**src/rtl/branch_ctrl_pkg.sv**
```systemverilog
// Shared types and helpers for the ID-stage branch controller.
// Holds the FSM state encoding and the register-dependency rule used by the hazard detector.
package branch_ctrl_pkg;

    localparam int REG_AW = 5;

    typedef enum logic [1:0] {
        IDLE       = 2'd0,
        WAIT_OPND  = 2'd1,
        WAIT_FETCH = 2'd2
    } state_t;

    // $0 is hard-wired zero, so it never depends on an in-flight load.
    function automatic logic reg_match(
        input logic              rd,
        input logic [REG_AW-1:0] src,
        input logic              load,
        input logic [REG_AW-1:0] dst
    );
        return rd && load && (src != '0) && (src == dst);
    endfunction

endpackage

```
**src/rtl/load_hazard_det.sv**
```systemverilog
// Load-use hazard comparison for the branch operands in ID.
// ex_hz: an operand is produced by a load in EX; mem_hz: by a load in MEM.
module load_hazard_det
    import branch_ctrl_pkg::*;
(
    input  logic              rs_read,
    input  logic [REG_AW-1:0] rs_addr,
    input  logic              rt_read,
    input  logic [REG_AW-1:0] rt_addr,
    input  logic              ex_load,
    input  logic [REG_AW-1:0] ex_waddr,
    input  logic              mem_load,
    input  logic [REG_AW-1:0] mem_waddr,
    output logic              ex_hz,
    output logic              mem_hz
);

    assign ex_hz  = reg_match(rs_read, rs_addr, ex_load, ex_waddr)
                  | reg_match(rt_read, rt_addr, ex_load, ex_waddr);
    assign mem_hz = reg_match(rs_read, rs_addr, mem_load, mem_waddr)
                  | reg_match(rt_read, rt_addr, mem_load, mem_waddr);

endmodule

```
**src/rtl/branch_ctrl.sv**
```systemverilog
// ID-stage branch controller: stalls branches on load-use hazards, issues PC redirects,
// tracks the delay slot and counts accepted redirects.
module branch_ctrl
    import branch_ctrl_pkg::*;
#(
    parameter int ADDR_W = 32,
    parameter int CNT_W  = 16
) (
    input  logic              clk,
    input  logic              rst,
    input  logic              id_is_branch,
    input  logic              id_rs_read,
    input  logic [REG_AW-1:0] id_rs_addr,
    input  logic              id_rt_read,
    input  logic [REG_AW-1:0] id_rt_addr,
    input  logic              ex_load,
    input  logic [REG_AW-1:0] ex_waddr,
    input  logic              mem_load,
    input  logic [REG_AW-1:0] mem_waddr,
    input  logic              branch_flag,
    input  logic [ADDR_W-1:0] branch_addr,
    input  logic              if_ready,
    input  logic              flush,
    output logic              stall_pc,
    output logic              stall_ifid,
    output logic              bubble_idex,
    output logic              redirect_valid,
    output logic [ADDR_W-1:0] redirect_addr,
    output logic              delay_slot,
    output logic [CNT_W-1:0]  taken_cnt,
    output logic [1:0]        fsm_state
);

    state_t            state;
    logic              wait_cnt;
    logic [ADDR_W-1:0] latch_addr;
    logic              ds_q;
    logic [CNT_W-1:0]  cnt_q;

    logic ex_hz, mem_hz;
    logic active, eval, hz_entry, resolve, take, hold_opnd, in_fetch, cnt_inc;

    load_hazard_det u_hazard (
        .rs_read   (id_rs_read),
        .rs_addr   (id_rs_addr),
        .rt_read   (id_rt_read),
        .rt_addr   (id_rt_addr),
        .ex_load   (ex_load),
        .ex_waddr  (ex_waddr),
        .mem_load  (mem_load),
        .mem_waddr (mem_waddr),
        .ex_hz     (ex_hz),
        .mem_hz    (mem_hz)
    );

    // A WAIT_OPND cycle whose counter has run out re-evaluates the branch in place, so the
    // stall lasts two cycles behind an EX load and one behind a MEM load.
    // Redirect handshake: a redirect transfers on a cycle with redirect_valid=1 and if_ready=1;
    // once raised, valid holds with a stable address until that cycle or a flush/reset.
    always_comb begin
        active         = !rst && !flush;
        eval           = (state == IDLE) || ((state == WAIT_OPND) && !wait_cnt);
        hz_entry       = active && eval && id_is_branch && (ex_hz || mem_hz);
        resolve        = active && eval && id_is_branch && !(ex_hz || mem_hz);
        take           = resolve && branch_flag;
        hold_opnd      = active && (state == WAIT_OPND) && wait_cnt;
        in_fetch       = active && (state == WAIT_FETCH);
        cnt_inc        = (take && if_ready) || (in_fetch && if_ready);
        stall_pc       = hz_entry || hold_opnd || in_fetch;
        stall_ifid     = hz_entry || hold_opnd || (in_fetch && id_is_branch);
        bubble_idex    = hz_entry || hold_opnd;
        redirect_valid = take || in_fetch;
        redirect_addr  = '0;
        if (take) begin
            redirect_addr = branch_addr;
        end else if (in_fetch) begin
            redirect_addr = latch_addr;
        end
    end

    always_ff @(posedge clk) begin
        if (rst) begin
            state      <= IDLE;
            wait_cnt   <= 1'b0;
            latch_addr <= '0;
            ds_q       <= 1'b0;
            cnt_q      <= '0;
        end else if (flush) begin
            state      <= IDLE;
            wait_cnt   <= 1'b0;
            latch_addr <= '0;
            ds_q       <= 1'b0;
        end else begin
            if (resolve) begin
                ds_q <= 1'b1;
            end else if (!stall_ifid) begin
                ds_q <= 1'b0;
            end
            if (cnt_inc) begin
                cnt_q <= cnt_q + CNT_W'(1);
            end
            case (state)
                IDLE, WAIT_OPND: begin
                    if (hz_entry) begin
                        state    <= WAIT_OPND;
                        wait_cnt <= ex_hz;
                    end else if (hold_opnd) begin
                        wait_cnt <= 1'b0;
                    end else if (take && !if_ready) begin
                        state      <= WAIT_FETCH;
                        latch_addr <= branch_addr;
                    end else begin
                        state <= IDLE;
                    end
                end
                WAIT_FETCH: begin
                    if (if_ready) begin
                        state      <= IDLE;
                        latch_addr <= '0;
                    end
                end
                default: state <= IDLE;
            endcase
        end
    end

    assign delay_slot = ds_q;
    assign taken_cnt  = cnt_q;
    assign fsm_state  = state;

endmodule

```
**config.mk**
```make
export PLATFORM = ihp-sg13g2
export DESIGN_NAME = branch_ctrl
export DESIGN_NICKNAME = d
export VERILOG_FILES = /design/src/rtl/branch_ctrl_pkg.sv /design/src/rtl/load_hazard_det.sv /design/src/rtl/branch_ctrl.sv
export SDC_FILE = /design/constraint.sdc
export NUM_CORES = 1
export LEC_CHECK = 0
export BUFFER_PORTS_ARGS = -buffer_cell sg13g2_buf_2
export CELL_PAD_IN_SITES_DETAIL_PLACEMENT = 2
export CELL_PAD_IN_SITES_GLOBAL_PLACEMENT = 2
export CORE_MARGIN = 25
export CORE_UTILIZATION = 32
export CTS_CLUSTER_SIZE = 4
export DETAILED_ROUTE_END_ITERATION = 7
export PLACE_DENSITY = 0.85
export SLEW_MARGIN = 30
export SYNTH_ARGS = -nofsm -noshare
export SYNTH_HDL_FRONTEND = slang
export SYNTH_HIERARCHICAL = 1
export SYNTH_SLANG_ARGS = --single-unit
```
**constraint.sdc**
```tcl
create_clock -name clk -period 1.9 [get_ports clk]
set_input_delay 0.19 -clock clk [delete_from_list [all_inputs] [get_ports clk]]
set_output_delay 0.19 -clock clk [all_outputs]
set_load 0.005 [all_outputs]
```
---- Yosys cells after proc, flatten, opt, wreduce, memory -nomap -nowiden ----
Cells that the tools add are included.
cells by class
  add/subtract/negate cells ............... 1
  equal/unequal tests ..................... 12
  multiplexer cells ....................... 16
  bitwise logic cells ..................... 3
  reduce and logical (&&, ||, !) cells .... 49
operator list
  cell                                                   count
  2-to-1 mux 32 bit                                      6
  one-hot mux 32 bit (2 select lines)                    1
  logical AND 1 bit                                      26
  == test 5 bit                                          4
  adder 16 x 1 -> 16 bit, second input constant          1
  nonzero test 5 bit                                     2
  2-to-1 mux 2 bit                                       4
  inequality test 2 bit, second input constant           4
  logical OR 1 bit                                       7
  AND reduction 2 bit                                    3
  logical NOT 1 bit                                      5
  AND reduction 5 bit                                    1
  2-to-1 mux 1 bit                                       4
  one-hot mux 2 bit (2 select lines)                     1
  nonzero test 2 bit                                     2
  OR reduction 2 bit                                     2
  inequality test 3 bit, second input constant           1
  == test 2 x 1 -> 1 bit, second input constant          1
  == test 2 bit, second input constant                   1
  logical NOT 2 bit                                      1
  inequality test 2 x 1 -> 1 bit, second input constant  1
  bitwise OR 1 bit                                       2
  NOT 1 bit                                              1
word-level totals
  bits in registers ....................... 52
  input port bits ......................... 62
  output and inout port bits .............. 55
  word-level logic and storage cells ...... 86

---- Logic depth before layout (Yosys ltp) ----
Gate-level depths: netlist of run 1.
  depth after elaboration ................. 13
  gate-level depth with buffers ........... 12
  gate-level depth less buffers ........... 9

---- Cells and area by module ----
The synthesis of run 1 kept the hierarchy.
modules (own cells, without submodules)
  module           instances  cells an instance  area each (um2)  sequential area each (um2)
  branch_ctrl      1          345                5,137.2          2,547.4
  load_hazard_det  1          36                 493.5            0.0

---- Worst setup path after synthesis of run 1 ----
No wires, ideal clock.
  path type ............................... input to output
  start point ............................. input port id_rt_addr[3]
  end point ............................... output port redirect_addr[11]
  data arrival time ....................... 1.439 ns
  required time ........................... 1.710 ns
  setup slack ............................. 0.271 ns
  cell stages on the path ................. 10
  buffers on the path ..................... 3
  cells stage by stage .................... or4_1 -> o21ai_1 -> o21ai_1 -> nor4_2 -> and4_1 -> buf_2 -> buf_2 -> buf_1 -> a22oi_1 -> inv_1
on the way
  cells in the longest elaborated chain, start to end .. 9
  elaborated cells on any way between the ends .. 14
  those cells by class .................... eq/ne: 2; mux: 1; bitwise: 2; reduce/logical: 9
ends and longest elaborated chain
  element              line                   text
  start, declared      branch_ctrl.sv:15      input logic [REG_AW-1:0] id_rt_addr,
  nonzero test 5 bit   branch_ctrl_pkg.sv:20  return rd && load && (src != '0) && (src == dst);
  logical AND 1 bit    branch_ctrl_pkg.sv:20
  logical AND 1 bit *  branch_ctrl_pkg.sv:20
  bitwise OR 1 bit *   load_hazard_det.sv:19  | reg_match(rt_read, rt_addr, ex_load, ex_waddr);
  net ex_hz            branch_ctrl.sv:40      logic ex_hz, mem_hz;
  logical OR 1 bit *   branch_ctrl.sv:64      resolve = active && eval && id_is_branch && !(ex_hz || mem_hz);
  logical NOT 1 bit *  branch_ctrl.sv:64
  logical AND 1 bit *  branch_ctrl.sv:64
  logical AND 1 bit *  branch_ctrl.sv:65      take = resolve && branch_flag;
  2-to-1 mux 32 bit *  branch_ctrl.sv:74      if (take) begin
  end, declared        branch_ctrl.sv:28      output logic [ADDR_W-1:0] redirect_addr,
Mark *: on every way through the listed nets, which the timed path passes. The rest lies on a longest branch.

---- Final worst setup path of run 1 ----
  start point ............................. input port id_rt_addr[3]
  end point ............................... output port redirect_addr[4]
Same word-level chain as after synthesis.

==> impl_results.md, run 1 <==
- Status: completed
- Pleak: 603 nW
- Crit path kind: primary input to primary output
- Pre-CTS WS: -107 ps
- Yosys cell types: 29
- Number of global-route vias before repair: 3622
- Initial antenna violation count: 0
- Hold path start: branch_addr[5]
- Hold buffers post-CTS: 0
- CTS root buffer: buf_4
- Filler instances: 1213
- Tap Cells: 0
- Fraction of layout cells with a size suffix above 1: 0.256
- Drc violations: 0
- Post-route ant nets: 0
- Area of the core region: around 17000 um^2
- Initial Utilization: 0.332
- Total gr overflow: 0
- Peak Freq: roughly 560 MHz
- Top Ports: between 100 and 150
- Unrepaired setup endpoints after global routing: yes
- Synth top area cells: dfrbpq_1, a21oi_1, nand3_1, a22oi_1, nand2_1
- Max Cap Violations: 0
- Yosys top cell by area: dfrbpq_1
- Antenna Diode Count: 0
- RR Startpoint: fsm_state[1]
- Worst Path Required: between 1500 and 2000 ps
- Arrival @ worst endpoint: about 1600 ps
- Worst hold path type: primary input to register
- Final Hold Violating Endpoints: 0
- CTS tree: built
- Synth top cells by count: dfrbpq_1, nand2_1, a21oi_1
- Die width: between 150 and 200 um
- CTS max path bufs: 2
- PortBufs: 116
- Mapped Area: 5630 um^2
- Combinational fraction of design power: 0.080
- Gr usage total: 0.0649
- Worst slew margin: 0.910
- #FFs+latches synth: 52
- H-Tree Depth: 3
- Switch Pwr: 341 uW
- Tmin final: 1790 ps
- P_int: 1.74 mW
- Cell Pwr Density: between 200 and 300 nW/um^2
- Avg Inst Size Synth: between 10 and 15 um^2
- Switch share: 0.164
- Nets@finish: 641
- Post-synth top flop: dfrbpq_1
- Final WS setup: between 100 and 150 ps
- Synth Instances: 381
- Clock power share: 0.206
- Post-DP HPWL: 13700 um
- Setup tns final: 0 ps
- Worst skew pair latency: 230 ps
- Peak supply drop: 4.36 mV
- Die area: ~33000 um^2
- Routed via count: 3202
- Slew @ Worst Pin: 225 ps
- 1st-iter DRT viols: 110
- Sequential power share: 0.713
- Worst Path Max Fanout: 6
- Max-fanout violation count: 0
- DIE HEIGHT: between 150 and 200 um
- Worst Skew: 4.47 ps
- Final slew viol count: 0
- Routed vias/inst: roughly 5.5
- Hold_ws: around 130 ps
- Sink Count: 52
- Startpoint type of the worst setup path: primary input
- Setup violators final: 0
- First-pass GRT wire length: 24900 um
- Worst Setup SP: id_rt_addr[3]
- Most common cell in the synthesized netlist: dfrbpq_1
- Fin crit share: 0.941
- # rows: 34
- Seq/Total Area, Yosys: 0.452
- GPL Wtd Cong: 0.573
- Clk pin slew, worst setup/hold paths: roughly 50 ps
- WL/cell: 28.0 um
- Share of Yosys cell area claimed by the top area cell type: 0.452
- Largest net degree at the start of global routing: 9
- First-pass DRT Iterations: 4
- Crit path capture type: primary output
- Detailed Route WL: around 16000 um
- Cts bufs inserted: 9
- Area delta synth->final: 31.7%
- Ys Warns: 4
## through the flow
stage | power (mW) | util | area (um^2) | cells
after CTS | 2.10 | 0.432 | 7330 | 576
after global placement | 1.66 | 0.423 | 7170 | 563
final | 2.08 | 0.437 | 7420 | 581
after detailed placement | 1.67 | 0.423 | 7170 | 563
after global routing | 2.16 | 0.437 | 7420 | 581
after floorplan | 1.57 | - | 6000 | 432
## path summary, 6_finish.rpt
path,endpoint,slack [ps],cells after the start
setup / recovery,redirect_addr[4],110,11
hold / removal,latch_addr[5],130,3
hold reg to reg,delay_slot,310,2
setup reg to reg,taken_cnt[15],390,7
## power groups by stage
stage	registers, mW	logic, mW	clock network, mW
global placement	1.50	0.156	0
detailed placement	1.50	0.162	0
floorplan	1.50	0.0700	0
finish	1.48	0.167	0.428
global route	1.48	0.186	0.492
CTS	1.48	0.163	0.451
## registers in the layout, summed over array words and instances (netlist names)
signal / cells
delay_slot: 1
fsm_state: 2
latch_addr: 32
taken_cnt: 16
wait_cnt: 1
## timing repair
action / in CTS / in global routing
endpoints found under the setup margin: 21 / 22
gates resized for setup: 5 / 10
setup buffers: 0 / 5
pin swaps: 0 / 3
## metal layers
layer	wire, um	global-route usage	part of all wire
Metal2	9010	0.162	0.55
Metal3	7130	0.103	0.44
Metal4	104	0.000267	0.0064
Metal5	0	0	0
## layout make-up
type	count	area, um^2	share of cell area
Timing Repair Buffer	162	1460	0.197
Sequential cell	52	2550	0.343
Inverter	38	207	0.0279
Clock buffer	9	131	0.0176
Clock inverter	4	21.8	0.00293
Tie cell	52	377	0.0509
Multi-Input combinational cell	264	2670	0.360
## cells by family (layout without fill, tap and decap cells)
logic type	Yosys count	after routing	synth area share
and+or+nand+nor	145	145	0.240
AOI/OAI and AO/OA	91	91	0.157
buffers and inverters	64	213	0.0738
DFF	52	52	0.452
xor gates and xnor gates	24	24	0.0619
muxes	4	4	0.0129
other	1	52	0.00129
## cells in the final DEF (no fill, tap or decap)
cell type,instances
a21o_1,1
a21oi_1,41
a22oi_1,32
and2_1,6
and3_1,1
and4_1,2
and4_2,1
buf_1,29
buf_2,126
buf_4,15
buf_8,1
dfrbpq_1,52
inv_1,42
mux2_1,4
nand2_1,45
nand2b_1,2
nand3_1,39
nand3b_1,3
nand4_1,6
nor2_1,11
nor2b_1,6
nor3_1,3
nor3_2,1
nor4_1,5
nor4_2,5
o21ai_1,17
or2_1,3
or3_1,4
or4_1,2
tiehi,52
xnor2_1,9
xor2_1,15
## worst max-delay path, stage by stage
cell	delay (ps)
buf_2	70
or4_1	210
o21ai_1	160
o21ai_1	120
nor4_2	140
and4_2	260
buf_4	140
buf_2	110
a22oi_1	70
inv_1	50
buf_2	90
Note: power is estimated with default switching activity, not from simulation.
==> inputs of run 2 (changes only) <==
--- a/config.mk
+++ b/config.mk
@@ -9,10 +9,11 @@
 export CELL_PAD_IN_SITES_DETAIL_PLACEMENT = 2
 export CELL_PAD_IN_SITES_GLOBAL_PLACEMENT = 2
 export CORE_MARGIN = 25
-export CORE_UTILIZATION = 32
+export CORE_UTILIZATION = 25
+export CTS_BUF_LIST = sg13g2_buf_16
 export CTS_CLUSTER_SIZE = 4
 export DETAILED_ROUTE_END_ITERATION = 7
-export PLACE_DENSITY = 0.85
+export PLACE_DENSITY = 0.69
 export SLEW_MARGIN = 30
 export SYNTH_ARGS = -nofsm -noshare
 export SYNTH_HDL_FRONTEND = slang
==> run 2 against run 1 <==
Worst hold slack improved by 83 ps; core utilization fell by 8.6 points; flip-flop and latch count did not move; largest cell class unchanged; first-iteration DRC count fell by 13%; wire length rose by 3.5%; critical path depth did not move; die area rose by 20%; power rose by 29%; count of clock-buffer cells in the layout did not move; largest power group unchanged; cell area rose by 4.3%; combinational power barely moved.
==> impl_results.md, run 2 (synthesis results as in run 1) <==
- Max reg flops: 32
- Initial antenna violation count: 0
- Hold path start: branch_addr[4]
- Top Ports: between 100 and 150
- First-pass GRT wire length: 25500 um
- Sink Count: between 50 and 60
- H-Tree Depth: 3
- Worst slew margin: 0.887
- Clk pin slew, worst setup/hold paths: 20 ps
- Max Cap Violations: 0
- Tmin final: 1750 ps
- Routed via count: 3139
- Cell Pwr Density: 347 nW/um^2
- Status: completed
- Total gr overflow: 0
- Reg2Reg Depth: 7
- Commonest non-fill, non-tap cells in the layout: buf_2, dfrbpq_1, tiehi, nand2_1, inv_1
- WL/cell: about 29 um
- Number of global-route vias before repair: 3582
- Worst Skew: between 3 and 4 ps
- First-pass DRT Iterations: 4
- Peak Freq: 570 MHz
- Switch Pwr: approximately 430 uW
- Post-route ant nets: 0
- Sequential power share: 0.556
- Unrepaired setup endpoints after global routing: no
- GPL Wtd Cong: 0.568
- Cell chain of the critical path: buf_2, or4_1, o21ai_1, o21ai_1, nor4_2, and4_2, buf_1, buf_8, a22oi_1, inv_1, buf_2
- CP max stage cell: and4_2
- Worst reg2reg path endpoint: taken_cnt[15]
- Startpoint type of the worst setup path: primary input
- Antenna Diode Count: 0
- Detailed Route WL: 16800 um
- Worst R2R Setup Slack: 460 ps
- Max-fanout violation count: 0
- Slew @ Worst Pin: 282 ps
- Most common cell after layout, fill and taps aside: buf_2
- DIE HEIGHT: 200 um
- Critical path's top delay family: simple AND/OR/NAND/NOR gates
- Final Hold Violating Endpoints: 0
- Worst hold path type: primary input to register
- Hold buffers post-CTS: 0
- Area of the core region: roughly 22000 um^2
- CTS root buffer: buf_16
- Fraction of layout cells with a size suffix above 1: 0.245
- Drc violations: 0
- Post-route design area: 7740 um^2
- Initial Utilization: 0.256
- Final slew viol count: 0
- Nets@finish: 644
- Peak supply drop: 9.36 mV
- Placed cell areas: 7270 um^2
- CTS tree: built
- Die area: 40000 um^2
- Pleak: 906 nW
- Cts bufs inserted: 9
- Hold endpoint: latch_addr[4]
- Die width: 200 um
- 1st-iter DRT viols: 96
- Switch share: 0.158
- CP max stage delay: 240 ps
- Worst Setup SP: id_rt_addr[3]
- Largest net degree at the start of global routing: 9
- Top reg by flops: latch_addr
- Worst Path Max Fanout: 8
- Setup violators final: 0
- P_int: around 2.3 mW
- Hold depth: 3
- Crit path capture type: primary output
- Gr usage total: 0.0564
- Setup tns final: 0 ps
- Clock power share: 0.381
- Area delta synth->final: 37.4%
- Post-DP HPWL: about 14000 um
- # rows: 39
- Fin crit share: 0.923
- PortBufs: between 100 and 150
- Combinational fraction of design power: 0.063
- Worst path bufs/invs: 5
- Routed vias/inst: 5.38
- Worst Path Required: between 1500 and 2000 ps
- Final WS setup: 146 ps
- Arrival @ worst endpoint: 1560 ps
- CTS max path bufs: 2
- RR Startpoint: fsm_state[1]
- Worst skew pair latency: 160 ps
- Tap Cells: 0
- Crit path kind: primary input to primary output
- Pre-CTS WS: 9.14 ps
[run 2: cell types whose count changed in the layout (fill, tap and decap cells not counted)]
cell,change
buf_2,-5
buf_16,+9
buf_8,+4
buf_4,-14
buf_1,+9
[run 2: timing repair]
item / 4_1_cts / 5_1_grt
resized for setup: 0 / 6
setup endpoints to repair: 0 / 30
setup buffers: 0 / 2
endpoints found under the hold margin: 0 / 0
[run 2: power groups by stage]
| stage | registers [mW] | logic [mW] | clock network (mW) |
|---|---|---|---|
| 2_1_floorplan | 1.50 | 0.0700 | 0 |
| 3_3_place_gp | 1.50 | 0.163 | 0 |
| 3_5_place_dp | 1.50 | 0.167 | 0 |
| 4_1_cts | 1.49 | 0.167 | 1.06 |
| 5_1_grt | 1.49 | 0.189 | 1.09 |
| 6_report | 1.49 | 0.169 | 1.02 |
[run 2: layout make-up]
type / instances / area [um^2]
fill: 1581 / 14300
multi-input combinational: 264 / 2670
clock buffer: 9 / 408
inverter: 38 / 207
clock inverter: 4 / 21.8
timing repair buffer: 165 / 1510
sequential: 52 / 2550
tie: 52 / 377
[run 2: per-stage QoR]
stage	total power [mW]	hold WS [ps]	utilization	instances
after CTS	2.72	190	0.350	582
final	2.69	210	0.352	584
after global placement	1.67	291	0.330	569
after floorplan	1.57	249	-	432
after detailed placement	1.67	298	0.330	569
after global routing	2.77	198	0.352	584
[run 2: how the worst max path moves through the flow]
stage / depth (start not counted) / end
global route: 11 / redirect_addr[8]
floorplan: 10 / redirect_addr[11]
detailed placement: 11 / redirect_addr[5]
finish: 11 / redirect_addr[8]
global placement: 10 / taken_cnt[15]
CTS: 11 / redirect_addr[5]
[run 2: worst register-to-register path, delay by kind of cell (launching register included)]
family          cells  stage delay (ps)
buf+inv             2              210
compound gates      1               90
mux                 1              200
simple gates        3              590
flops               1              230
[run 2: routing by layer]
layer	wire, um	part of all wire	vias up	GRT usage
Metal2	8980	0.53	1412	0.135
Metal4	60	0.0036	0	0
Metal1	-	-	1715	-
Metal3	7780	0.46	12	0.0950
Metal5	0	0	-	0
==> inputs of run 3 (changes only) <==
--- a/config.mk
+++ b/config.mk
@@ -6,16 +6,17 @@
 export NUM_CORES = 1
 export LEC_CHECK = 0
 export BUFFER_PORTS_ARGS = -buffer_cell sg13g2_buf_2
+export CAP_MARGIN = 10
 export CELL_PAD_IN_SITES_DETAIL_PLACEMENT = 2
 export CELL_PAD_IN_SITES_GLOBAL_PLACEMENT = 2
 export CORE_MARGIN = 25
 export CORE_UTILIZATION = 25
 export CTS_BUF_LIST = sg13g2_buf_16
+export CTS_CLUSTER_DIAMETER = 40
 export CTS_CLUSTER_SIZE = 4
 export DETAILED_ROUTE_END_ITERATION = 7
-export PLACE_DENSITY = 0.69
+export PLACE_DENSITY = 0.68
 export SLEW_MARGIN = 30
 export SYNTH_ARGS = -nofsm -noshare
 export SYNTH_HDL_FRONTEND = slang
-export SYNTH_HIERARCHICAL = 1
 export SYNTH_SLANG_ARGS = --single-unit
==> run 3 against run 2 <==
Clock skew down 1.5 ps; die area up 4.0%; synthesized area up 5.4%; power up 0.49%; count of clock-buffer cells in the layout unchanged; sequential power about the same; setup slack worse by 21 ps; flip-flop and latch count unchanged; non-clock buffer count down 2; combinational power up 7%; critical path type unchanged; critical endpoint is now redirect_addr[12].
==> impl_results.md, run 3 <==
- Synth Instances: between 400 and 500
- Initial Utilization: 0.256
- Final WS setup: 124 ps
- Peak Freq: roughly 560 MHz
- Post-synth top flop: dfrbpq_1
- PortBufs: about 120
- Cell Pwr Density: 344 nW/um^2
- Slew @ Worst Pin: 272 ps
- Sink Count: 52
- Mux contribution to synthesized area: 0.0459
- First-pass DRT Iterations: 4
- Worst skew pair latency: about 160 ps
- Simple-Gate Fraction of Synth Area: 0.223
- Yosys cell types: 33
- Most common cell after layout, fill and taps aside: buf_2
- Final slew viol count: 0
- Arrival @ worst endpoint: approximately 1600 ps
- Worst Setup SP: id_rt_addr[2]
- Die width: 204 um
- Crit path kind: primary input to primary output
- Fin crit share: 0.935
- Drc violations: 0
- Largest net degree at the start of global routing: 9
- Tmin final: 1780 ps
- Max-fanout violation count: 0
- DIE HEIGHT: between 200 and 250 um
- CTS max path bufs: 2
- Top reg by flops: latch_addr
- Worst Skew: 1.56 ps
- Detailed Route WL: 16900 um
- RR Startpoint: taken_cnt[0]
- CTS tree: built
- Clk pin slew, worst setup/hold paths: 20 ps
- Cts bufs inserted: 9
- Post-DP HPWL: 14200 um
- Die area: roughly 42000 um^2
- Max Cap Violations: 0
- Pre-CTS WS: around 100 ps
- Peak supply drop: 7.83 mV
- Multi-input gate area: 2830 um^2
- Ys Warns: 1
- Crit path capture type: primary output
- Nets@finish: between 600 and 700
- Reg2Reg Depth: 6
- Compound-Gate Fraction of Synth Area: 0.169
- Hold depth: 3
- Share of Yosys cell area claimed by the top area cell type: 0.429
- Unrepaired setup endpoints after global routing: no
- Total gr overflow: 0
- Routed vias/inst: 5.35
- Seq/Total Area, Yosys: 0.429
- Commonest non-fill, non-tap cells in the layout: buf_2, dfrbpq_1, tiehi, nand2_1, inv_1
- Yosys top cell by area: dfrbpq_1
- Synth top area cells: dfrbpq_1, a22oi_1, nand2_1, nand3_1, o21ai_1
- Hold buffers post-CTS: 0
- Hold path start: branch_addr[14]
- Worst slew margin: 0.892
- Gr usage total: 0.0532
- Mapped Area: 5930 um^2
- Most common cell in the synthesized netlist: dfrbpq_1
- Pleak: between 900 and 1000 nW
- WL/cell: 28.0 um
- 1st-iter DRT viols: 159
- Synth top cells by count: dfrbpq_1, nand2_1, inv_1
- # rows: 40
- Number of global-route vias before repair: 3647
- Tap Cells: 0
- Startpoint type of the worst setup path: primary input
- Wire length on Metal3: 7070 um
- Worst Path Required: 1710 ps
- CTS root buffer: buf_16
- First-pass GRT wire length: around 26000 um
- Area delta synth->final: 32.1%
- Worst Path Max Fanout: 8
- Initial antenna violation count: 0
- Top Ports: 117
- Avg Inst Size Synth: between 10 and 15 um^2
- Worst hold path type: primary input to register
- Status: completed
- Post-route ant nets: 0
- Metal4 wire length: approximately 93 um
- #FFs+latches synth: 52
- Main combinational cell family by area after synthesis: simple AND/OR/NAND/NOR gates
- FF+latch area: 2550 um^2
- Final Hold Violating Endpoints: 0
- Setup tns final: 0 ps
- Area of the core region: 23200 um^2
- Setup violators final: 0
- Fraction of layout cells with a size suffix above 1: 0.246
- Antenna Diode Count: 0
- GPL Wtd Cong: between 0.5 and 0.6
- WL Metal2: 9700 um
- Max reg flops: 32
- Filler instances: approximately 1700
- Xor-xnor portion of the synthesized cell area: 0.0391
- Routed via count: 3221
- H-Tree Depth: 3
==> run 3: cell types whose count changed after synthesis, sizes merged, moves of 4 or more <==
cell    previous run  this run
a21oi             41        19
a221oi             0         5
inv               38        43
mux2               4        15
nand2             45        50
nor2              11        23
nor2b              6        11
o21ai             17        37
or3                4         0
xnor2              9         0
==> run 3: area by class of cell <==
cell class	instances	area share
Clock buffer	9	0.0521
Multi-Input combinational cell	279	0.361
Timing Repair Buffer	163	0.181
Inverter	43	0.0299
Tie cell	52	0.0481
Clock inverter	4	0.00278
Sequential cell	52	0.325
==> run 3: worst paths after layout <==
check / to / slack, ps
setup / recovery: redirect_addr[12] / 120
hold / removal: latch_addr[14] / 210
setup reg to reg: taken_cnt[14] / 400
hold reg to reg: latch_addr[4] / 290
==> run 3: metal layers <==
layer,track usage,part of all wire
Metal5,0,0
Metal3,0.0819,0.42
Metal4,0.000738,0.0055
Metal2,0.136,0.58
==> run 3: report_power, final <==
part	switching, mW	total [mW]	internal [mW]
combinational	0.105	0.180	0.0743
sequential	0.00266	1.49	1.49
clock	0.331	1.03	0.695
==> run 3: worst max-delay path: stages <==
cell,delay [ps]
buf_2,90
nor4_2,180
a221oi_1,130
a22oi_1,260
and3_1,190
buf_2,130
buf_1,190
a22oi_1,100
inv_1,50
buf_2,80
==> run 3: kinds of logic after synthesis <==
kind of cell           Yosys count
AO/OA/AOI/OAI                   96
XOR/XNOR                        16
buffers and inverters           71
flip-flops                      52
multiplexers                    15
other                            1
AND/OR/NAND/NOR                152
==> run 3: what timing repair did <==
item | CTS | global route
setup buffers | 0 | 5
gates resized for setup | 0 | 0
setup endpoints to repair | 0 | 21
==> run 3: stage by stage <==
step	utilization	instance area [um^2]	power, mW	hold slack [ps]	instances
2_1_floorplan	-	6310	1.59	249	454
3_3_place_gp	0.317	7370	1.68	277	584
3_5_place_dp	0.317	7370	1.68	290	584
4_1_cts	0.336	7800	2.73	196	597
5_1_grt	0.338	7840	2.78	201	602
6_report	0.338	7840	2.70	212	602
